## src/rtl/mips_hazard_unit_if.sv

```systemverilog
// Bundle between the pipeline core and the hazard unit: ID-stage register use,
// branch resolution, and the stall/flush/forward controls that come back.
interface mips_hazard_unit_if #(
    parameter int REG_AW = 5,
    parameter int CNT_W  = 32
);
    logic              en;
    logic [REG_AW-1:0] id_rs;
    logic [REG_AW-1:0] id_rt;
    logic              id_use_rs;
    logic              id_use_rt;
    logic [REG_AW-1:0] id_dest;
    logic              id_reg_write;
    logic              id_mem_read;
    logic              branch_taken;
    logic              stall;
    logic              flush_if_id;
    logic              flush_id_ex;
    logic              flush_ex_mem;
    logic [1:0]        fwd_a;
    logic [1:0]        fwd_b;
    logic              id_bypass_a;
    logic              id_bypass_b;
    logic [CNT_W-1:0]  stall_count;
    logic [CNT_W-1:0]  flush_count;

    modport master (
        output en, id_rs, id_rt, id_use_rs, id_use_rt, id_dest,
               id_reg_write, id_mem_read, branch_taken,
        input  stall, flush_if_id, flush_id_ex, flush_ex_mem, fwd_a, fwd_b,
               id_bypass_a, id_bypass_b, stall_count, flush_count
    );

    modport slave (
        input  en, id_rs, id_rt, id_use_rs, id_use_rt, id_dest,
               id_reg_write, id_mem_read, branch_taken,
        output stall, flush_if_id, flush_id_ex, flush_ex_mem, fwd_a, fwd_b,
               id_bypass_a, id_bypass_b, stall_count, flush_count
    );
endinterface

```

## src/rtl/mips_hazard_unit.sv

```systemverilog
// Hazard and forwarding controller for a 5-stage MIPS pipeline; tracks register
// use of the EX/MEM/WB instructions in a shadow pipeline and counts stalls/flushes.
module mips_hazard_unit #(
    parameter int REG_AW       = 5,
    parameter int CNT_W        = 32,
    parameter int BRANCH_STAGE = 3
) (
    input logic               clk,
    input logic               rst,
    mips_hazard_unit_if.slave io_bus
);
    localparam logic             FLUSH_MEM = (BRANCH_STAGE == 3);
    localparam logic [CNT_W-1:0] CNT_ONE   = {{(CNT_W-1){1'b0}}, 1'b1};

    logic [REG_AW-1:0] r_ex_rs;
    logic [REG_AW-1:0] r_ex_rt;
    logic              r_ex_use_rs;
    logic              r_ex_use_rt;
    logic [REG_AW-1:0] r_ex_dest;
    logic              r_ex_rw;
    logic              r_ex_mr;
    logic [REG_AW-1:0] r_mem_dest;
    logic              r_mem_rw;
    logic              r_mem_mr;
    logic [REG_AW-1:0] r_wb_dest;
    logic              r_wb_rw;
    logic [CNT_W-1:0]  r_stall_cnt;
    logic [CNT_W-1:0]  r_flush_cnt;

    logic       w_load_use;
    logic       w_stall;
    logic       w_branch;
    logic       w_mem_src;
    logic       w_wb_src;
    logic [1:0] w_fwd_a;
    logic [1:0] w_fwd_b;

    // A taken branch squashes the dependent instruction anyway, so it wins over stall.
    assign w_load_use = r_ex_mr && r_ex_rw && (r_ex_dest != '0) &&
                        ((io_bus.id_use_rs && (io_bus.id_rs == r_ex_dest)) ||
                         (io_bus.id_use_rt && (io_bus.id_rt == r_ex_dest)));
    assign w_branch   = io_bus.en && io_bus.branch_taken;
    assign w_stall    = io_bus.en && !io_bus.branch_taken && w_load_use;

    // Loaded data is not ready in MEM; only ALU results there may be forwarded.
    assign w_mem_src  = r_mem_rw && !r_mem_mr && (r_mem_dest != '0);
    assign w_wb_src   = r_wb_rw && (r_wb_dest != '0);

    always_comb begin
        w_fwd_a = 2'b00;
        w_fwd_b = 2'b00;
        if (w_mem_src && r_ex_use_rs && (r_mem_dest == r_ex_rs)) begin
            w_fwd_a = 2'b10;
        end else if (w_wb_src && r_ex_use_rs && (r_wb_dest == r_ex_rs)) begin
            w_fwd_a = 2'b01;
        end
        if (w_mem_src && r_ex_use_rt && (r_mem_dest == r_ex_rt)) begin
            w_fwd_b = 2'b10;
        end else if (w_wb_src && r_ex_use_rt && (r_wb_dest == r_ex_rt)) begin
            w_fwd_b = 2'b01;
        end
    end

    assign io_bus.stall        = w_stall;
    assign io_bus.flush_if_id  = w_branch;
    assign io_bus.flush_id_ex  = w_branch;
    assign io_bus.flush_ex_mem = w_branch && FLUSH_MEM;
    assign io_bus.fwd_a        = w_fwd_a;
    assign io_bus.fwd_b        = w_fwd_b;
    assign io_bus.id_bypass_a  = w_wb_src && io_bus.id_use_rs && (r_wb_dest == io_bus.id_rs);
    assign io_bus.id_bypass_b  = w_wb_src && io_bus.id_use_rt && (r_wb_dest == io_bus.id_rt);
    assign io_bus.stall_count  = r_stall_cnt;
    assign io_bus.flush_count  = r_flush_cnt;

    always_ff @(posedge clk) begin
        if (rst) begin
            r_ex_rs     <= '0;
            r_ex_rt     <= '0;
            r_ex_use_rs <= 1'b0;
            r_ex_use_rt <= 1'b0;
            r_ex_dest   <= '0;
            r_ex_rw     <= 1'b0;
            r_ex_mr     <= 1'b0;
            r_mem_dest  <= '0;
            r_mem_rw    <= 1'b0;
            r_mem_mr    <= 1'b0;
            r_wb_dest   <= '0;
            r_wb_rw     <= 1'b0;
            r_stall_cnt <= '0;
            r_flush_cnt <= '0;
        end else if (io_bus.en) begin
            if (w_stall || io_bus.branch_taken) begin
                r_ex_rs     <= '0;
                r_ex_rt     <= '0;
                r_ex_use_rs <= 1'b0;
                r_ex_use_rt <= 1'b0;
                r_ex_dest   <= '0;
                r_ex_rw     <= 1'b0;
                r_ex_mr     <= 1'b0;
            end else begin
                r_ex_rs     <= io_bus.id_rs;
                r_ex_rt     <= io_bus.id_rt;
                r_ex_use_rs <= io_bus.id_use_rs;
                r_ex_use_rt <= io_bus.id_use_rt;
                r_ex_dest   <= io_bus.id_dest;
                r_ex_rw     <= io_bus.id_reg_write;
                r_ex_mr     <= io_bus.id_mem_read;
            end
            if (io_bus.branch_taken && FLUSH_MEM) begin
                r_mem_dest <= '0;
                r_mem_rw   <= 1'b0;
                r_mem_mr   <= 1'b0;
            end else begin
                r_mem_dest <= r_ex_dest;
                r_mem_rw   <= r_ex_rw;
                r_mem_mr   <= r_ex_mr;
            end
            r_wb_dest <= r_mem_dest;
            r_wb_rw   <= r_mem_rw;
            // Counters stick at all-ones rather than wrapping.
            if (w_stall && (r_stall_cnt != '1)) begin
                r_stall_cnt <= r_stall_cnt + CNT_ONE;
            end
            if (io_bus.branch_taken && (r_flush_cnt != '1)) begin
                r_flush_cnt <= r_flush_cnt + CNT_ONE;
            end
        end
    end
endmodule

```

## src/flat_wrapper.sv

```systemverilog
// flat-port wrapper written by rule: the top's interface ports become plain ports
module mips_hazard_unit_flat 
#(
    parameter int REG_AW       = 5,
    parameter int CNT_W        = 32,
    parameter int BRANCH_STAGE = 3
)
  (clk, rst, io_bus_en, io_bus_id_rs, io_bus_id_rt, io_bus_id_use_rs, io_bus_id_use_rt, io_bus_id_dest, io_bus_id_reg_write, io_bus_id_mem_read, io_bus_branch_taken, io_bus_stall, io_bus_flush_if_id, io_bus_flush_id_ex, io_bus_flush_ex_mem, io_bus_fwd_a, io_bus_fwd_b, io_bus_id_bypass_a, io_bus_id_bypass_b, io_bus_stall_count, io_bus_flush_count);
  mips_hazard_unit_if #(.REG_AW(REG_AW), .CNT_W(CNT_W)) io_bus_i ();
  input logic clk;
  input logic rst;
  input wire logic [$bits(io_bus_i.en)-1:0] io_bus_en;
  input wire logic [$bits(io_bus_i.id_rs)-1:0] io_bus_id_rs;
  input wire logic [$bits(io_bus_i.id_rt)-1:0] io_bus_id_rt;
  input wire logic [$bits(io_bus_i.id_use_rs)-1:0] io_bus_id_use_rs;
  input wire logic [$bits(io_bus_i.id_use_rt)-1:0] io_bus_id_use_rt;
  input wire logic [$bits(io_bus_i.id_dest)-1:0] io_bus_id_dest;
  input wire logic [$bits(io_bus_i.id_reg_write)-1:0] io_bus_id_reg_write;
  input wire logic [$bits(io_bus_i.id_mem_read)-1:0] io_bus_id_mem_read;
  input wire logic [$bits(io_bus_i.branch_taken)-1:0] io_bus_branch_taken;
  output wire logic [$bits(io_bus_i.stall)-1:0] io_bus_stall;
  output wire logic [$bits(io_bus_i.flush_if_id)-1:0] io_bus_flush_if_id;
  output wire logic [$bits(io_bus_i.flush_id_ex)-1:0] io_bus_flush_id_ex;
  output wire logic [$bits(io_bus_i.flush_ex_mem)-1:0] io_bus_flush_ex_mem;
  output wire logic [$bits(io_bus_i.fwd_a)-1:0] io_bus_fwd_a;
  output wire logic [$bits(io_bus_i.fwd_b)-1:0] io_bus_fwd_b;
  output wire logic [$bits(io_bus_i.id_bypass_a)-1:0] io_bus_id_bypass_a;
  output wire logic [$bits(io_bus_i.id_bypass_b)-1:0] io_bus_id_bypass_b;
  output wire logic [$bits(io_bus_i.stall_count)-1:0] io_bus_stall_count;
  output wire logic [$bits(io_bus_i.flush_count)-1:0] io_bus_flush_count;
  assign io_bus_i.en = io_bus_en;
  assign io_bus_i.id_rs = io_bus_id_rs;
  assign io_bus_i.id_rt = io_bus_id_rt;
  assign io_bus_i.id_use_rs = io_bus_id_use_rs;
  assign io_bus_i.id_use_rt = io_bus_id_use_rt;
  assign io_bus_i.id_dest = io_bus_id_dest;
  assign io_bus_i.id_reg_write = io_bus_id_reg_write;
  assign io_bus_i.id_mem_read = io_bus_id_mem_read;
  assign io_bus_i.branch_taken = io_bus_branch_taken;
  assign io_bus_stall = io_bus_i.stall;
  assign io_bus_flush_if_id = io_bus_i.flush_if_id;
  assign io_bus_flush_id_ex = io_bus_i.flush_id_ex;
  assign io_bus_flush_ex_mem = io_bus_i.flush_ex_mem;
  assign io_bus_fwd_a = io_bus_i.fwd_a;
  assign io_bus_fwd_b = io_bus_i.fwd_b;
  assign io_bus_id_bypass_a = io_bus_i.id_bypass_a;
  assign io_bus_id_bypass_b = io_bus_i.id_bypass_b;
  assign io_bus_stall_count = io_bus_i.stall_count;
  assign io_bus_flush_count = io_bus_i.flush_count;
  mips_hazard_unit #(.REG_AW(REG_AW), .CNT_W(CNT_W), .BRANCH_STAGE(BRANCH_STAGE)) u_core (.clk(clk), .rst(rst), .io_bus(io_bus_i));
endmodule
```

## config.mk

```make
export PLATFORM = ihp-sg13g2
export DESIGN_NAME = mips_hazard_unit_flat
export DESIGN_NICKNAME = d
export VERILOG_FILES = /design/src/rtl/mips_hazard_unit_if.sv /design/src/rtl/mips_hazard_unit.sv /design/src/flat_wrapper.sv
export SDC_FILE = /design/constraint.sdc
export NUM_CORES = 1
export LEC_CHECK = 0
export ABC_AREA = 1
export BUFFER_PORTS_ARGS = -buffer_cell sg13g2_buf_2
export CAP_MARGIN = 20
export CORE_MARGIN = 18
export CORE_UTILIZATION = 62
export CTS_CLUSTER_SIZE = 4
export DETAILED_ROUTE_END_ITERATION = 6
export PLACE_DENSITY = 0.88
export SYNTH_ARGS = -nofsm -noshare
export SYNTH_HDL_FRONTEND = slang
export SYNTH_SLANG_ARGS = --single-unit
```

## constraint.sdc

```tcl
create_clock -name clk -period 5.91 [get_ports clk]
set_input_delay 1.773 -clock clk [delete_from_list [all_inputs] [get_ports clk]]
set_output_delay 1.773 -clock clk [all_outputs]
set_load 0.01 [all_outputs]
```

Yosys cells after proc, flatten, opt, wreduce, memory -nomap -nowiden --
Cells that the tools add are included.
Word-level totals: flip-flop bits (word level) 96, latch bits 0, bits in writable memories 0, ROM bits 0, output and inout bits 74, logic and storage cells 74, memories 0
Cells by class: $add $sub $neg 2, multipliers 0, divide/modulo/power cells 0, magnitude comparators 0, equal/unequal tests 10, shift operators 0, muxes and demuxes 14, bitwise operators 0, reductions and logical operators 34
Operators by type and width (number):
- adder 32 x 1 -> 32 bit, second input constant | 2
- != test 32 bit, second input constant | 2
- == test 5 bit | 8
- logical AND 1 bit | 25
- 2-to-1 mux 5 bit | 4
- nonzero test 5 bit | 3
- 2-to-1 mux 1 bit | 8
- 2-to-1 mux 2 bit | 2
- AND reduction 2 bit | 2
- logical NOT 1 bit | 2
- logical OR 1 bit | 2

Depth between registers and ports, before layout --
Gate-level depths: netlist of the first run.
depth after elaboration 7, gate-level depth with buffers 21, gate-level depth less buffers 21

Worst setup path before layout of the first run --
OpenSTA, ideal clock, no wires.
kind input to output, start in io_bus_en, end out io_bus_stall, arrival 2.652 ns, path slack 1.485 ns, stages 6, path buffers 2, cells stage by stage buf_1 -> inv_1 -> nor2_1 -> nand4_1 -> a21oi_2 -> buf_2
On the way: cells in the longest elaborated chain, start to end 2
RTL lines:
- start: declaration | RTL line flat_wrapper.sv:12 | input wire logic [$bits(io_bus_i.en)-1:0] io_bus_en;
- logical AND 1 bit (2 in series) | RTL line mips_hazard_unit.sv:43 | assign w_stall = io_bus.en && !io_bus.branch_taken && w_load_use;
- end: declaration | RTL line flat_wrapper.sv:21 | output wire logic [$bits(io_bus_i.stall)-1:0] io_bus_stall;
No other way between the ends.

Worst setup path in the final report of the first run --
start in io_bus_id_rs[4], end out io_bus_stall
On the way: cells in the longest elaborated chain, start to end 5
RTL lines:
- start: declaration | RTL line flat_wrapper.sv:13 | input wire logic [$bits(io_bus_i.id_rs)-1:0] io_bus_id_rs;
- == test 5 bit | RTL line mips_hazard_unit.sv:40 | ((io_bus.id_use_rs && (io_bus.id_rs == r_ex_dest)) ||
- logical AND 1 bit | RTL line mips_hazard_unit.sv:40
- logical OR 1 bit | RTL line mips_hazard_unit.sv:40
- logical AND 1 bit | RTL line mips_hazard_unit.sv:39 | assign w_load_use = r_ex_mr && r_ex_rw && (r_ex_dest != '0) &&
- logical AND 1 bit | RTL line mips_hazard_unit.sv:43
No other way between the ends.

==> metrics, run 1 <==
FF+latch count, synth 96; crit path capture io_bus_stall; Post-DRT Antenna Nets 0; Clock Skew 3.957 ps; final HPWL from detailed placement 15130 µm; Flop pwr share 68.4%; Worst Path Required 4140 ps; Area Growth Syn to Fin 18.86%; max-slew violation count 0; Cell Area, Synth 9785 µm²; clock buffer count from CTS 17; total track usage 9.986%; pre-CTS setup slack 1583 ps; Ant. Diodes 0; Most common cell on crit path buf_2; CP peak stage delay 160 ps; R2R cell count 20; Horiz. Die Dim 161.6 µm; hold bufs inserted after CTS 0; Worst slew margin 85.82%; Post-Syn Instances 659; sequential area share after synthesis 48.07%; Crit. End Element output port; Clock Latency Late Sink 340 ps; vias in the first global route 4883; Synth warnings 1; internal power 0.001111 W; Crit Reg-Reg Endpoint u_core.io_bus.stall_count[8]; first-pass GRT wire length 30630 µm; initial antenna violation count 0; unrepaired setup endpoints after global routing no; height of the die 161.6 µm; DR vias/cell 5.784; Pwr per Cell Area 112.4 nW/µm²; final-report setup violation count 0; dpl cells 847; fraction of layout cells with a size suffix above 1 16.55%; max-fanout violation count 1; Worst IR Drop VDD 2816 µV; Tmin final 4347 ps; Comb pwr share 4.2%; Hold WS 300.8 ps; DRC Markers 0; Longest Clk Path Bufs 2; Crit. Startpoint io_bus_id_rs[4]; final hold vios 0; row cnt 32; final global-route overflow total 0; CTS clk-pin slew, worst paths 40 ps; Synth Area per Inst 14.85 µm²; hold crit path type register to register; max cap viols 0; nets 889; fmax 230.0 MHz; Routed WL 19020 µm; CP arrival 2570 ps; outcome finished, violations left; post-CTS setup buffers 0; Clock Sinks 96; crit path launch type input pin; Leak 279.7 nW; setup slack, reg-to-reg 2370 ps; Non-Filler Instances 864; Final WS setup 1563 ps; crit share post-route 73.56%; reg2reg start u_core.io_bus.stall_count[0]; sw frac 15.01%; distinct cell type count after synthesis 27; setup TNS 0 ps; number of port buffers 96; critical path's slowest cell nand4_1; critical path type input pin to output port; crit path max fanout 3; Placeable Area 15150 µm²; vias 4997; violated checks max-fanout violations; largest net degree at the start of global routing 17; CTS root buf buf_4; P_sw 0.0001963 W; initial drt markers 320; PostCTS Resize Cnt 0; Tapcell Cnt 0; clock power share 27.3%; # fillers 662; measured slew at the worst slew-check pin 355.6 ps; DR pass1 iterations 5; CTS tree done; routed len/inst 22.02 µm; Initial Util 64.57%; DIE AREA 26120 µm²; crit-path cells buf_2, xnor2_1, nand2_1, nor4_1, nand4_1, a21oi_2, buf_2; Ports 97; H-tree Lvls 4; routability congestion estimate 0.5206
[synth_stat cells, drive strengths merged]
cell type | number | area, µm²
o21ai | 16 | 145.2
and2 | 2 | 18.14
a21oi | 41 | 431.8
nor3 | 43 | 433.6
nor2 | 110 | 802.0
nand2b | 4 | 36.29
buf | 37 | 353.8
nand2 | 84 | 653.2
dfrbpq | 96 | 4703
xnor2 | 29 | 420.9
and3 | 3 | 38.10
tiehi | 1 | 7.258
nor4 | 9 | 97.98
nand3 | 30 | 272.2
xor2 | 22 | 319.3
a22oi | 27 | 292.9
inv | 64 | 348.4
nor2b | 20 | 181.4
nand4 | 21 | 228.6
[worst min-delay path by stage]
stage | depth (start not counted) | slack [ps] | endpoint | start
finish | 2 | 300 | u_core.io_bus.stall_count[13] | u_core.io_bus.stall_count[13]
global route | 2 | 320 | u_core.r_mem_rw | u_core.r_mem_rw
CTS | 2 | 300 | u_core.io_bus.stall_count[13] | u_core.io_bus.stall_count[13]
detailed placement | 2 | 290 | u_core.io_bus.stall_count[13] | u_core.io_bus.stall_count[13]
global placement | 2 | 280 | u_core.io_bus.stall_count[12] | u_core.io_bus.stall_count[12]
floorplan | 2 | 280 | u_core.r_mem_rw | u_core.r_mem_rw
[layer usage]
layer   up-vias  track usage [%]  routed length, µm
Metal1     2554                -                  -
Metal2     2240            26.61              10110
Metal3      203            14.60               7887
Metal4        0           0.1741               1025
Metal5        -                0                  0
[worst max-delay path, delay by kind of cell]
kind	cells	cell delay (ps)
buffers and inverters	2	190
AO/OA/AOI/OAI	1	130
AND/OR/NAND/NOR	3	390
XOR/XNOR	1	90
[layout make-up]
| class | instances | area [µm²] | share of cell area (%) |
|---|---|---|---|
| Clock buffer | 17 | 391.9 | 3.370 |
| Sequential cell | 96 | 4703 | 40.44 |
| Inverter | 64 | 348.4 | 2.995 |
| Tie cell | 96 | 696.7 | 5.991 |
| Timing Repair Buffer | 130 | 1118 | 9.610 |
| Multi-Input combinational cell | 461 | 4373 | 37.60 |
[power by group through the flow]
stage	Clock (W)	Sequential, W	Combinational, W
2_1_floorplan	0	0.000900	0.0000378
3_3_place_gp	0	0.000904	0.0000508
3_5_place_dp	0	0.000904	0.0000526
4_1_cts	0.000365	0.000894	0.0000531
5_1_grt	0.000391	0.000894	0.0000617
6_report	0.000357	0.000895	0.0000553
[flip-flops by register name, indices dropped and copies added, names as in the netlist]
| name | cells |
|---|---|
| u_core.io_bus.flush_count | 32 |
| u_core.io_bus.stall_count | 32 |
| u_core.r_ex_dest | 5 |
| u_core.r_ex_rs | 5 |
| u_core.r_ex_rt | 5 |
| u_core.r_mem_dest | 5 |
| u_core.r_wb_dest | 5 |
| u_core.r_ex_mr | 1 |
| u_core.r_ex_rw | 1 |
| u_core.r_ex_use_rs | 1 |
| u_core.r_ex_use_rt | 1 |
| u_core.r_mem_mr | 1 |
| u_core.r_mem_rw | 1 |
| u_core.r_wb_rw | 1 |
[cells by family after synthesis]
kind of cell / count (synthesis) / share of synthesized area (%)
buf+inv: 101 / 7.177
simple gates: 326 / 28.22
other cells: 1 / 0.07418
xor+xnor: 51 / 7.566
flops: 96 / 48.07
compound gates: 84 / 8.891
[stage by stage]
stage	util [%]	total power, W	cell area (µm²)
3_5_place_dp	74.16	0.0009566	11240
3_3_place_gp	74.16	0.0009545	11240
6_report	76.75	0.001307	11630
2_1_floorplan	-	0.0009380	10470
4_1_cts	76.75	0.001313	11630
5_1_grt	76.75	0.001347	11630
[placed cells by master, fill, tap and decap left out]
cell,synthesis,layout
xnor2_1,29,29
nor2b_1,20,20
buf_1,27,34
nand2_2,12,12
nand2b_1,4,4
and2_1,2,2
nand2_1,72,72
inv_1,64,64
nand3_1,30,30
a22oi_1,27,27
nor2_2,1,1
a21oi_2,11,11
and3_1,3,3
buf_4,3,1
nand4_1,21,21
a21oi_1,30,30
tiehi,1,96
dfrbpq_1,96,96
nor3_1,37,37
buf_8,1,16
nor3_2,6,6
xor2_1,22,22
o21ai_1,16,16
nor4_1,9,9
buf_2,5,96
nor2_1,109,109
Power figures use the tool's default switching activity.
==> run 2: changes to the inputs <==
--- a/config.mk
+++ b/config.mk
@@ -5,14 +5,14 @@
 export SDC_FILE = /design/constraint.sdc
 export NUM_CORES = 1
 export LEC_CHECK = 0
-export ABC_AREA = 1
+export ABC_AREA = 0
 export BUFFER_PORTS_ARGS = -buffer_cell sg13g2_buf_2
 export CAP_MARGIN = 20
 export CORE_MARGIN = 18
-export CORE_UTILIZATION = 62
+export CORE_UTILIZATION = 57
 export CTS_CLUSTER_SIZE = 4
 export DETAILED_ROUTE_END_ITERATION = 6
-export PLACE_DENSITY = 0.88
+export PLACE_DENSITY = 0.82
 export SYNTH_ARGS = -nofsm -noshare
 export SYNTH_HDL_FRONTEND = slang
 export SYNTH_SLANG_ARGS = --single-unit
==> constraint.sdc (replaced) <==
create_clock -name clk -period 4.2 [get_ports clk]
set_input_delay 1.26 -clock clk [delete_from_list [all_inputs] [get_ports clk]]
set_output_delay 1.26 -clock clk [all_outputs]
set_load 0.01 [all_outputs]
==> run 2 against run 1 <==
Sequential power rose by 40%; synthesized cell count is 7.6% lower; cell count fell by 6.5%; critical endpoint unchanged; clock skew rose by 4.6 ps; sequential cell count stayed put; clock power grew 41%; worst hold slack improved by 12 ps; sequential share of layout area decreased by 0.70 points; largest cell class is now multi-input gates; the run still ends with max-fanout violations unresolved; first-iteration DRC count fell by 20%; register-to-register slack got worse by 110 ps; critical path depth decreased by 1.
==> metrics, run 2 <==
fmax 274.7 MHz; total track usage 9.336%; Metal3 wire length 7480 µm; critical path type input pin to output port; largest net degree at the start of global routing 17; sequential area share after synthesis 47.12%; most frequent cells in the layout buf_2, dfrbpq_1, tiehi, nor2_1, xor2_1; Ant. Diodes 0; initial antenna violation count 0; final instance area 11840 µm²; DRC Markers 0; Top FF cell, synth dfrbpq_1; CTS clk-pin slew, worst paths 40 ps; # fillers 840; sequential cell area 4703 µm²; Placeable Area 16960 µm²; CP arrival 2380 ps; unrepaired setup endpoints after global routing no; routability congestion estimate 0.5016; outcome finished, violations left; CTS root buf buf_4; max cap viols 0; FF+latch count, synth 96; row cnt 34; Cell Area, Synth 9981 µm²; Ports 97; routed len/inst 23.72 µm; area share of the largest cell type after synthesis 47.12%; crit path launch type input pin; multi-input logic area 4832 µm²; post-CTS setup buffers 0; top post-synthesis cells by area dfrbpq_1, xor2_1, xnor2_1; max-fanout violation count 1; height of the die 168.3 µm; fraction of layout cells with a size suffix above 1 14.85%; final core area utilization 69.76%; vias in the first global route 4726; initial drt markers 256; crit path max fanout 6; measured slew at the worst slew-check pin 475.6 ps; clock buffer count from CTS 17; Post-DRT Antenna Nets 0; crit share post-route 86.68%; Routed WL 19160 µm; Synth warnings 1; DR vias/cell 5.764; final HPWL from detailed placement 15210 µm; max-slew violation count 0; Worst Path Required 2940 ps; most common cell in the netlist dfrbpq_1; most area-hungry cell type in the Yosys netlist dfrbpq_1; nets 833; Crit. End Element output port; first-pass GRT wire length 30970 µm; Post-Syn Instances 609; dpl cells 791; final hold vios 0; hold crit path type register to register; Clock Skew 8.548 ps; final-report setup violation count 0; Pwr per Cell Area 155.0 nW/µm²; Longest Clk Path Bufs 2; distinct cell type count after synthesis 32; synth cell count leaders dfrbpq_1, nor2_1, xor2_1; DR pass1 iterations 4; DP Area 11440 µm²; Initial Util 58.83%; Horiz. Die Dim 168.3 µm; WL Metal4 865 µm; Leak 371.9 nW; H-tree Lvls 4; number of port buffers 96; total power 0.001834 W; PostCTS Resize Cnt 0; Non-Filler Instances 808; Tmin final 3640 ps; Worst IR Drop VDD 1621 µV; Tapcell Cnt 0; setup TNS 0 ps; hold bufs inserted after CTS 0; vias 4657; DIE AREA 28330 µm²; CTS tree done; final global-route overflow total 0; Worst slew margin 81.03%; violated checks max-fanout violations; Area Growth Syn to Fin 18.58%; Clock Sinks 96; Clock Latency Late Sink 340 ps; wire length on Metal2 10790 µm; Synth Area per Inst 16.39 µm²
[run 2: changes by cell type in the layout (fill, tap and decap cells not counted), sizes merged, moves of 26 or more]
| cell | change |
|---|---|
| nand2 | -59 |
| inv | -48 |
| nor2 | -36 |
| nand2b | +33 |
| nand3b | +27 |
| a22oi | -26 |
[run 2: cell type report]
cell class | count | share of cell area, %
sequential | 96 | 39.74
timing repair buffer | 131 | 9.505
multi-input combinational | 452 | 40.82
tie | 96 | 5.887
clock buffer | 17 | 3.311
inverter | 16 | 0.7359
[run 2: report_power, final]
part | switching [W] | total, W | internal [W]
combinational | 0.0000443 | 0.0000750 | 0.0000306
sequential | 0.00000783 | 0.00125 | 0.00125
clock | 0.000218 | 0.000505 | 0.000287
total | 0.000270 | 0.00183 | 0.00156
[run 2: per-layer routing]
metal | track usage (%) | up-vias | part of all wire [%]
Metal5 | 0 | - | 0.16
Metal4 | 0.2577 | 2 | 4.5
Metal3 | 12.89 | 139 | 39
Metal2 | 25.82 | 2053 | 56
Metal1 | - | 2463 | -
[run 2: critical path: stages]
cell     delay (ps)
buf_2            60
nor2b_1         310
and3_1          230
nand2_1         130
nor2_1          240
buf_2           150
[run 2: path summary, 6_finish.rpt]
check,start,to,slack [ps],cells after the start
setup / recovery,io_bus_en,io_bus_stall,560,6
hold / removal,u_core.r_mem_mr,u_core.r_mem_mr,310,2
setup reg to reg,u_core.io_bus.flush_count[14],u_core.io_bus.flush_count[10],2260,6
hold reg to reg,u_core.r_mem_mr,u_core.r_mem_mr,310,2
[run 2: cell families after synthesis]
family / share of synthesized area, %
multiplexers: 2.000
AND/OR/NAND/NOR: 30.05
AO/OA/AOI/OAI: 4.290
XOR/XNOR: 12.07
other: 0.07271
buffers and inverters: 4.399
flip-flops: 47.12
[run 2: metrics by stage]
step	setup slack (ps)	hold slack, ps
floorplan	846.1	276.8
global placement	621.6	292.3
detailed placement	551.6	305.6
CTS	546.2	316.5
global route	427.0	342.5
finish	559.6	312.7
==> run 3: changes to the inputs <==
--- a/config.mk
+++ b/config.mk
@@ -6,12 +6,13 @@
 export NUM_CORES = 1
 export LEC_CHECK = 0
 export ABC_AREA = 0
-export BUFFER_PORTS_ARGS = -buffer_cell sg13g2_buf_2
+export BUFFER_PORTS_ARGS = -buffer_cell sg13g2_buf_1
 export CAP_MARGIN = 20
 export CORE_MARGIN = 18
 export CORE_UTILIZATION = 57
 export CTS_CLUSTER_SIZE = 4
 export DETAILED_ROUTE_END_ITERATION = 6
+export GPL_TIMING_DRIVEN = 0
 export PLACE_DENSITY = 0.82
 export SYNTH_ARGS = -nofsm -noshare
 export SYNTH_HDL_FRONTEND = slang
==> run 3 against run 2 <==
The flow still finishes with violations (max-fanout violations); sequential cell count unchanged; register-to-register slack better by 30 ps; first-iteration DRC count grew 12%; combinational power up 7.9%; critical path type unchanged; routed wire length rose by 7.2%; worst hold slack better by 4.4 ps; setup slack got worse by 420 ps; via count increased by 4.3%; count of clock-buffer cells in the layout unchanged; global-route usage is 0.82 points higher; sequential power about the same; utilization increased by 0.58 points.
==> metrics, run 3 (synthesis gave the netlist of run 2 again) <==
critical path type input pin to output port; Initial Util 58.83%; clock power share 27.6%; routed len/inst 24.43 µm; hold crit path type register to register; measured slew at the worst slew-check pin 389.0 ps; Flop pwr share 68.0%; Non-Filler Instances 841; final core area utilization 70.34%; unrepaired setup endpoints after global routing no; Clock Latency Late Sink 340 ps; Horiz. Die Dim 168.3 µm; Tapcell Cnt 0; dpl cells 824; H-tree Lvls 4; P_sw 0.0002768 W; final global-route overflow total 0; DIE AREA 28330 µm²; Comb pwr share 4.4%; internal power 0.001564 W; crit path launch type input pin; fmax 246.1 MHz; Post-DRT Antenna Nets 0; total track usage 10.16%; PostCTS Resize Cnt 0; fraction of layout cells with a size suffix above 1 3.448%; outcome finished, violations left; max cap viols 0; crit share post-route 96.76%; Ant. Diodes 0; DRC Markers 0; sequential cell area 4703 µm²; Worst slew margin 84.49%; CP arrival 2800 ps; initial drt markers 286; Crit. End Element output port; Area Growth Syn to Fin 19.56%; hold bufs inserted after CTS 0; final-report setup violation count 0; violated checks max-fanout violations; post-CTS setup buffers 0; initial antenna violation count 0; height of the die 168.3 µm; most common cell after layout, fill and taps aside buf_1; Leak 353.8 nW; first-pass GRT wire length 33100 µm; Placeable Area 16960 µm²; Longest Clk Path Bufs 2; sw frac 15.03%; most frequent cells in the layout buf_1, dfrbpq_1, tiehi, nor2_1, xor2_1; total power 0.001841 W; Tmin final 4064 ps; Worst Path Required 2940 ps; setup TNS 0 ps; DR vias/cell 5.775; CTS clk-pin slew, worst paths 40 ps; final HPWL from detailed placement 16370 µm; max-slew violation count 0; Clock Skew 5.939 ps; multi-input logic area 4832 µm²; number of port buffers 94; nets 866; DR pass1 iterations 4; Clock Sinks 96; CTS root buf buf_4; Worst IR Drop VDD 4577 µV; Pwr per Cell Area 154.3 nW/µm²; row cnt 34; largest net degree at the start of global routing 17; crit path max fanout 8; max-fanout violation count 1; vias 4857; Ports 97; clock buffer count from CTS 17; vias in the first global route 4870; CTS tree done; routability congestion estimate 0.4955; # fillers 857; Routed WL 20550 µm; final hold vios 0
-- run 3: cell count changes in the layout (fill, tap and decap cells not counted) --
cell           previous run  this run
dlygate4sd2_1             0         1
buf_2                    96         2
buf_4                     1         4
buf_1                    35       158
-- run 3: power groups by stage --
stage,Clock [W],Combinational [W],Sequential [W]
2_1_floorplan,0,0.0000514,0.00126
3_3_place_gp,0,0.0000702,0.00127
3_5_place_dp,0,0.0000783,0.00127
4_1_cts,0.000518,0.0000787,0.00125
5_1_grt,0.000557,0.0000907,0.00125
6_report,0.000508,0.0000809,0.00125
-- run 3: critical path: stages --
cell and delay, ps:
buf_1 80, buf_1 150, nor2b_1 120, and3_1 210
nand2_1 100, buf_1 110, buf_1 150, nor2_1 150
buf_1 150, buf_1 190, buf_1 140
-- run 3: routing by layer --
metal   global-route usage, %  wire length (µm)  up-vias
Metal5                      0                 0        -
Metal4                      0               832        0
Metal3                  14.28              8257      134
Metal2                  28.02             11460     2193
Metal1                      -                 -     2530
-- run 3: layout make-up --
type / instances / share of cell area, %
timing repair buffer: 120 / 7.298
inverter: 16 / 0.7298
buffer: 44 / 2.950
sequential: 96 / 39.41
multi-input combinational: 452 / 40.49
tie: 96 / 5.839
clock buffer: 17 / 3.284
-- run 3: metrics by stage --
step / instance area, µm² / hold slack, ps / worst slack, ps
after floorplan: 10670 / 276.8 / 846.1
after global placement: 11350 / 291.2 / 383.3
after detailed placement: 11540 / 308.9 / 133.6
after CTS: 11930 / 320.2 / 136.4
after global routing: 11930 / 340.6 / 6.454
final: 11930 / 317.1 / 136.2
-- run 3: final timing paths --
path                                       from                             to  slack (ps)  depth (start not counted)
setup / recovery            io_bus_branch_taken                   io_bus_stall         140                         11
hold / removal                  u_core.r_mem_mr                u_core.r_mem_mr         320                          2
setup reg to reg  u_core.io_bus.flush_count[14]  u_core.io_bus.flush_count[28]        2290                          8
hold reg to reg                 u_core.r_mem_mr                u_core.r_mem_mr         320                          2
